$ cat config.mk
export PLATFORM = asap7
export DESIGN_NAME = adder_tree_pipelined
export DESIGN_NICKNAME = d
export VERILOG_FILES = /design/src/rtl/adder_tree_pkg.sv /design/src/rtl/adder_tree_level.sv /design/src/rtl/adder_tree_pipelined.sv
export SDC_FILE = /design/constraint.sdc
export NUM_CORES = 2
export LEC_CHECK = 0
export BUFFER_PORTS_ARGS = -buffer_cell BUFx2_ASAP7_75t_R
export CAP_MARGIN = 20
export CORE_UTILIZATION = 55
export CORNER = BC
export DETAILED_ROUTE_END_ITERATION = 12
export PLACE_DENSITY = 0.78
export SETUP_SLACK_MARGIN = 2.0
export SYNTH_ARGS = -nofsm -noshare
export SYNTH_HDL_FRONTEND = slang
export SYNTH_HIERARCHICAL = 1
export SYNTH_MINIMUM_KEEP_SIZE = 0
export SYNTH_SLANG_ARGS = --single-unit
$ cat constraint.sdc
# times in ps, capacitances in fF
create_clock -name clock -period 820 [get_ports clock]
set_clock_uncertainty 15 [all_clocks]
set_input_delay 41 -clock clock [delete_from_list [all_inputs] [get_ports clock]]
set_output_delay 41 -clock clock [all_outputs]
set_load 5 [all_outputs]
$ cat src/rtl/adder_tree_pkg.sv
// Shared widths and arithmetic helpers for the pipelined product adder tree.
package adder_tree_pkg;

    localparam int N_IN_D   = 64;
    localparam int IN_W_D   = 17;
    localparam int LEVELS_D = 2;
    localparam int OUT_W_D  = 19;
    localparam int ACC_W_D  = 24;

    typedef logic signed [63:0] wide_t;

    typedef struct packed {
        logic first;
        logic last;
    } ctrl_t;

    function automatic int clog2(input int v);
        int r;
        int x;
        r = 0;
        x = 1;
        while (x < v) begin
            x = x << 1;
            r++;
        end
        return r;
    endfunction

    function automatic int lvl_w(input int in_w, input int k);
        return in_w + k;
    endfunction

    function automatic int n_out(input int n_in, input int levels);
        return n_in >> levels;
    endfunction

    function automatic wide_t sat_hi(input int out_w);
        return (wide_t'(1) <<< (out_w - 1)) - wide_t'(1);
    endfunction

    function automatic wide_t sat(input wide_t value, input int in_w,
                                  input int out_w);
        wide_t hi;
        wide_t lo;
        hi = sat_hi(out_w);
        lo = -hi - wide_t'(1);
        if (out_w >= in_w) return value;
        if (value > hi) return hi;
        if (value < lo) return lo;
        return value;
    endfunction

    function automatic logic sat_hit(input wide_t value, input int in_w,
                                     input int out_w);
        wide_t hi;
        wide_t lo;
        hi = sat_hi(out_w);
        lo = -hi - wide_t'(1);
        if (out_w >= in_w) return 1'b0;
        return (value > hi) || (value < lo);
    endfunction

endpackage

$ cat src/rtl/adder_tree_level.sv
// One registered pairwise reduction level: W-bit pairs in, W+1-bit sums out.
module adder_tree_level
    import adder_tree_pkg::*;
#(
    parameter int N_PAIRS = 32,
    parameter int W       = 17
) (
    input  logic                       clock,
    input  logic                       reset,
    input  logic                       enable,
    input  logic                       v_in,
    input  logic [2*N_PAIRS*W-1:0]     d_in,
    output logic                       v_out,
    output logic [N_PAIRS*(W+1)-1:0]   d_out
);

    logic [N_PAIRS*(W+1)-1:0] w_sum;
    logic [N_PAIRS*(W+1)-1:0] r_d;
    logic                     r_v;

    for (genvar p = 0; p < N_PAIRS; p++) begin : g_pair
        logic [W:0] w_a;
        logic [W:0] w_b;
        assign w_a = {d_in[2*p*W+W-1], d_in[2*p*W +: W]};
        assign w_b = {d_in[(2*p+1)*W+W-1], d_in[(2*p+1)*W +: W]};
        assign w_sum[p*(W+1) +: W+1] = w_a + w_b;
    end

    always_ff @(posedge clock) begin
        if (!reset) begin
            r_v <= 1'b0;
            r_d <= '0;
        end else if (enable) begin
            r_v <= v_in;
            if (v_in) r_d <= w_sum;
        end
    end

    assign v_out = r_v;
    assign d_out = r_d;

endmodule

$ cat src/rtl/adder_tree_pipelined.sv
// Pipelined signed adder tree with saturating lane outputs.
// Define ADDER_TREE_ACC_EN to add per-lane group accumulation (in_first/in_last).
module adder_tree_pipelined
    import adder_tree_pkg::*;
#(
    parameter int N_IN   = N_IN_D,
    parameter int IN_W   = IN_W_D,
    parameter int LEVELS = LEVELS_D,
    parameter int OUT_W  = OUT_W_D,
    parameter int ACC_W  = ACC_W_D
) (
    input  logic                             clock,
    input  logic                             reset,
    input  logic                             enable,
    input  logic                             in_valid,
    input  logic [N_IN*IN_W-1:0]             data_in,
`ifdef ADDER_TREE_ACC_EN
    input  logic                             in_first,
    input  logic                             in_last,
`endif
    output logic                             out_valid,
    output logic [(N_IN>>LEVELS)*OUT_W-1:0]  sum_out,
    output logic                             sum_sat
);

    localparam int N_OUT = n_out(N_IN, LEVELS);
    localparam int TW    = lvl_w(IN_W, LEVELS);
`ifdef ADDER_TREE_ACC_EN
    localparam int VAL_W = ACC_W;
`else
    localparam int VAL_W = TW;
`endif

    for (genvar k = 1; k <= LEVELS; k++) begin : g_lvl
        localparam int NP = N_IN >> k;
        localparam int WI = lvl_w(IN_W, k - 1);
        logic                  w_vi;
        logic [2*NP*WI-1:0]    w_di;
        logic                  w_vo;
        logic [NP*(WI+1)-1:0]  w_do;
        if (k == 1) begin : g_src
            assign w_vi = in_valid;
            assign w_di = data_in;
        end else begin : g_src
            assign w_vi = g_lvl[k-1].w_vo;
            assign w_di = g_lvl[k-1].w_do;
        end
        adder_tree_level #(
            .N_PAIRS (NP),
            .W       (WI)
        ) u_level (
            .clock   (clock),
            .reset   (reset),
            .enable  (enable),
            .v_in    (w_vi),
            .d_in    (w_di),
            .v_out   (w_vo),
            .d_out   (w_do)
        );
    end

    logic [N_OUT*TW-1:0]     w_tree;
    logic                    w_vfin;
    logic                    w_load;
    wide_t                   w_val [N_OUT];
    logic [N_OUT*OUT_W-1:0]  w_sum_d;
    logic [N_OUT-1:0]        w_clamp;

    assign w_tree = g_lvl[LEVELS].w_do;
    assign w_vfin = g_lvl[LEVELS].w_vo;

`ifdef ADDER_TREE_ACC_EN
    ctrl_t                   r_ctl [1:LEVELS];
    logic [N_OUT*ACC_W-1:0]  r_acc;
    logic [N_OUT*ACC_W-1:0]  w_acc_new;
    logic                    r_open;
    logic                    w_first;
    logic                    w_last;

    // first/last travel with their beat so they line up with the tree sum
    always_ff @(posedge clock) begin
        if (!reset) begin
            for (int k = 1; k <= LEVELS; k++) r_ctl[k] <= '0;
        end else if (enable) begin
            r_ctl[1] <= '{first: in_first, last: in_last};
            for (int k = 2; k <= LEVELS; k++) r_ctl[k] <= r_ctl[k-1];
        end
    end

    assign w_first = r_ctl[LEVELS].first;
    assign w_last  = r_ctl[LEVELS].last;
    assign w_load  = w_vfin & w_last;

    always_comb begin
        w_acc_new = '0;
        for (int j = 0; j < N_OUT; j++) begin
            if (w_first || !r_open)
                w_acc_new[j*ACC_W +: ACC_W] =
                    ACC_W'(wide_t'(signed'(w_tree[j*TW +: TW])));
            else
                w_acc_new[j*ACC_W +: ACC_W] = r_acc[j*ACC_W +: ACC_W] +
                    ACC_W'(wide_t'(signed'(w_tree[j*TW +: TW])));
        end
    end

    always_comb begin
        for (int j = 0; j < N_OUT; j++)
            w_val[j] = wide_t'(signed'(w_acc_new[j*ACC_W +: ACC_W]));
    end

    always_ff @(posedge clock) begin
        if (!reset) begin
            r_acc  <= '0;
            r_open <= 1'b0;
        end else if (enable && w_vfin) begin
            r_acc  <= w_acc_new;
            r_open <= !w_last;
        end
    end
`else
    assign w_load = w_vfin;

    always_comb begin
        for (int j = 0; j < N_OUT; j++)
            w_val[j] = wide_t'(signed'(w_tree[j*TW +: TW]));
    end
`endif

    always_comb begin
        w_sum_d = '0;
        w_clamp = '0;
        for (int j = 0; j < N_OUT; j++) begin
            w_sum_d[j*OUT_W +: OUT_W] = OUT_W'(sat(w_val[j], VAL_W, OUT_W));
            w_clamp[j] = sat_hit(w_val[j], VAL_W, OUT_W);
        end
    end

    logic                    r_ov;
    logic [N_OUT*OUT_W-1:0]  r_sum;
    logic                    r_sat;

    always_ff @(posedge clock) begin
        if (!reset) begin
            r_ov  <= 1'b0;
            r_sum <= '0;
            r_sat <= 1'b0;
        end else if (enable) begin
            r_ov  <= w_load;
            r_sat <= w_load & (|w_clamp);
            if (w_load) r_sum <= w_sum_d;
        end
    end

    assign out_valid = r_ov;
    assign sum_out   = r_sum;
    assign sum_sat   = r_sat;

endmodule

==> results.py <==
metrics = {
    "final_layout": {
        "n_antenna_cell": 0,
        "multiInputGateArea_sq_um": 900,
        "stdcell_area_sq_um": 1610,
        "syn_to_final_growth_pct": 19.6,
        "final_common_cell": "BUFx2",
        "drive_gt1_frac": 0.605,
        "layout_common_cells": "BUFx2, INVx1, DFFHQNx1, XOR2x2, AND2x2",
        "nFillCells": 11353,
        "seq_area_sq_um": 346,
        "nets": 14862,
    },
    "global_routing": {
        "grt_usage": 0.156,
        "grt_pass1_vias": 101288,
        "grt_max_degree": 174,
        "grt-ovfl-total": 0,
        "grt_pass1_wl_microns": 54000,
    },
    "sta": {
        "worst_pin_slew_ps": 399,
        "fmax_ghz": 2.40,
        "hold_viol_final": 0,
        "rsz0062_at_grt": "no",
        "slew_headroom": -0.246,
        "fin_crit_ps": 417,
        "setup_ws_ps": 403,
        "slew_viol_final": 333,
        "setup_viol": 0,
        "final.setup.tns_ps": 0,
        "fin_crit_sh": 0.509,
    },
    "placement": {
        "io_buffers": 1396,
        "dp_hpwl_microns": 26900,
        "place.gp.congestion": 0.624,
        "post_dp_cell_area_sq_um": 1430,
        "post-place-ws_ps": 448,
    },
    "power": {
        "p_sw_mw": 2.04,
        "p_comb_frac": 0.369,
        "switching_share": 0.285,
        "irDropWorstVdd_mv": 2.76,
        "seqPwrFrac": 0.332,
        "p_leak_nw": 1150,
        "power_density_nw_per_um2": 4450,
        "p_int_mw": 5.13,
        "power_frac_clock": 0.299,
    },
    "status": {
        "outcome": "finished, violations left",
        "failed_checks": "max-slew violations",
    },
    "setup_path": {
        "worst-path-buf-inv": 6,
        "setup.worst_path.end": "g_lvl[1].u_level/d_out[108]",
        "slowest_stage": "OA211x2",
        "cpPeakStageDelay_ps": 103,
        "path_class": "in -> reg",
        "rr_worst_depth": 5,
        "crit_top_cell": "BUFx2",
        "crit_fanout": 173,
        "start_kind": "primary input",
        "end_kind": "register",
        "crit_chain": "BUFx2, BUFx2, BUFx8, BUFx16f, BUFx6f, OA211x2, BUFx2",
        "cp.arrival_ps": 470,
        "worstReg2RegEnd": "sum_out[138]",
        "crit_path_start": "reset",
        "crit_family": "buffers and inverters",
        "r2r_start": "g_lvl[2].u_level/v_out",
        "cp.depth": 7,
        "worst-r2r-setup-slack_ps": 408,
        "required_ps": 873,
    },
    "synthesis": {
        "syn_inst": 10679,
        "yosys_register_bits": 1187,
        "seq_area_frac_synth": 0.257,
        "ys.warnings.count": 34,
        "async_flop_share": 0,
        "ys.flop_type": "DFFHQNx1",
        "syn-num-nets": 11867,
        "syn_area_per_cell_sq_um": 0.126,
        "syn_area_sq_um": 1350,
        "yosysUniqueCellTypes": 48,
    },
    "route": {
        "drt_iter0_drc": 2603,
        "viasPerCell": 7.75,
        "wl_microns": 36100,
        "wl_per_cell_microns": 2.55,
        "num_vias": 109908,
        "ant_nets": 0,
        "route.detailed.drc": 0,
        "first_pass_iters": 6,
    },
    "floorplan": {
        "fp-row-count": 183,
        "die_x_microns": 51.5,
        "die_area_sq_um": 2650,
        "core_area_sq_um": 2440,
        "dieHeight_microns": 51.5,
        "io_pins": 1398,
        "start_util": 0.551,
    },
    "clock_tree": {
        "clock_latency_ps": 80,
        "htree_levels": 3,
        "clock_path_buffers": 3,
        "cts_tree": "built",
        "ctsResizeCount": 0,
        "cts_buffers": 67,
        "clkTransAtPathRegs_ps": 14,
        "cts_setup_buffers": 0,
        "root_buffer": "BUFx16f",
        "cts_sinks": 1187,
    },
    "job": {
        "cap_violations": 0,
    },
    "worst_hold_path": {
        "hp-start": "data_in[1055]",
        "whs_path_depth": 4,
        "hp-class": "in -> reg",
    },
}
==> power groups by stage <==
stage	clock network, mW	logic [mW]	registers, mW
final	2.14	2.64	2.39
after CTS	2.15	2.61	2.39
after global routing	2.22	2.72	2.39
after global placement	0	2.22	2.46
after floorplan	0	1.85	2.45
after detailed placement	0	2.24	2.46
==> cells in the mapped netlist (all sizes together) (27+ instances only) <==
master,count,area (sq um)
DFFHQN,1187,346
OAI21,44,5.13
OA21,786,80.2
XNOR2,433,69.7
AOI211,27,4.72
AOI21,350,40.8
FA,96,19.6
BUF,462,38.5
OR3,51,4.46
AND3,546,47.8
INV,1443,63.1
MAJ,647,84.9
XOR2,990,159
OA211,674,78.6
NAND2,590,51.6
AO31,92,21.5
OR2,256,22.4
OAI22,73,10.6
AND4,69,7.04
AO211,56,13.1
AO22,83,11.1
AND2,816,71.4
AO21,587,51.4
AO221,151,22.0
NOR2,48,4.20
==> worst min path at each step <==
stage / to / slack, ps
2_1_floorplan: g_lvl[1].u_level/d_out[136] / 19
3_3_place_gp: g_lvl[1].u_level/d_out[334] / 20
3_5_place_dp: g_lvl[1].u_level/d_out[51] / 20
4_1_cts: g_lvl[2].u_level/d_out[229] / 0.003
5_1_grt: g_lvl[1].u_level/d_out[513] / 8
6_report: g_lvl[1].u_level/d_out[559] / 12
==> worst reg2reg max path: stages (launching register included) <==
cell and delay, ps:
DFFHQNx1 45, INVx3 65, BUFx6f 50, BUFx6f 122
AND3x1 88, OA21x2 17
==> final cells by class <==
cell class | instances | share of cell area
tie | 1 | 0.0000271
timing repair buffer | 3388 | 0.155
clock inverter | 26 | 0.00223
inverter | 1443 | 0.0392
clock buffer | 93 | 0.0216
sequential | 1187 | 0.215
multi-input combinational | 7586 | 0.559
tap | 458 | 0.00829
==> through the flow <==
stage | hold slack [ps] | util | cells | power [mW]
after floorplan | 19.3 | - | 10679 | 4.30
after global placement | 20.2 | 0.585 | 12116 | 4.67
after detailed placement | 20.2 | 0.585 | 12117 | 4.69
after CTS | 0.00321 | 0.659 | 14178 | 7.15
after global routing | 8.00 | 0.659 | 14182 | 7.33
final | 11.7 | 0.659 | 14182 | 7.17
==> cells by family (layout without fill, tap and decap cells) <==
family | after synthesis | in the layout | synth area share
AOI/OAI and AO/OA | 3008 | 3008 | 0.262
buffers and inverters | 1905 | 4950 | 0.0754
other | 1 | 1 | 0.0000325
adders and majority gates | 743 | 743 | 0.0775
and+or+nand+nor | 2412 | 2412 | 0.159
xor gates and xnor gates | 1423 | 1423 | 0.170
DFF | 1187 | 1187 | 0.257
==> routing by layer <==
metal,vias to the layer above,global-route usage,routed length [microns]
M7,-,0,1
M6,8,0,0
M5,10,0.0444,1750
M4,1167,0.0559,4780
M3,7385,0.319,17300
M2,59512,0.343,12300
M1,41826,-,-
==> sequential cells by signal, summed over array words and instances (netlist names) <==
name,count
g_lvl.u_level/d_out,880
g_lvl.u_level/v_out,2
sum_out,304
out_valid,1
==> what timing repair did <==
| action | CTS | global route |
|---|---|---|
| endpoints found under the setup margin | 0 | 0 |
| hold endpoints to repair | 595 | 5 |
| hold buffers | 1942 | 1 |
(Power assumes the default switching activity.)
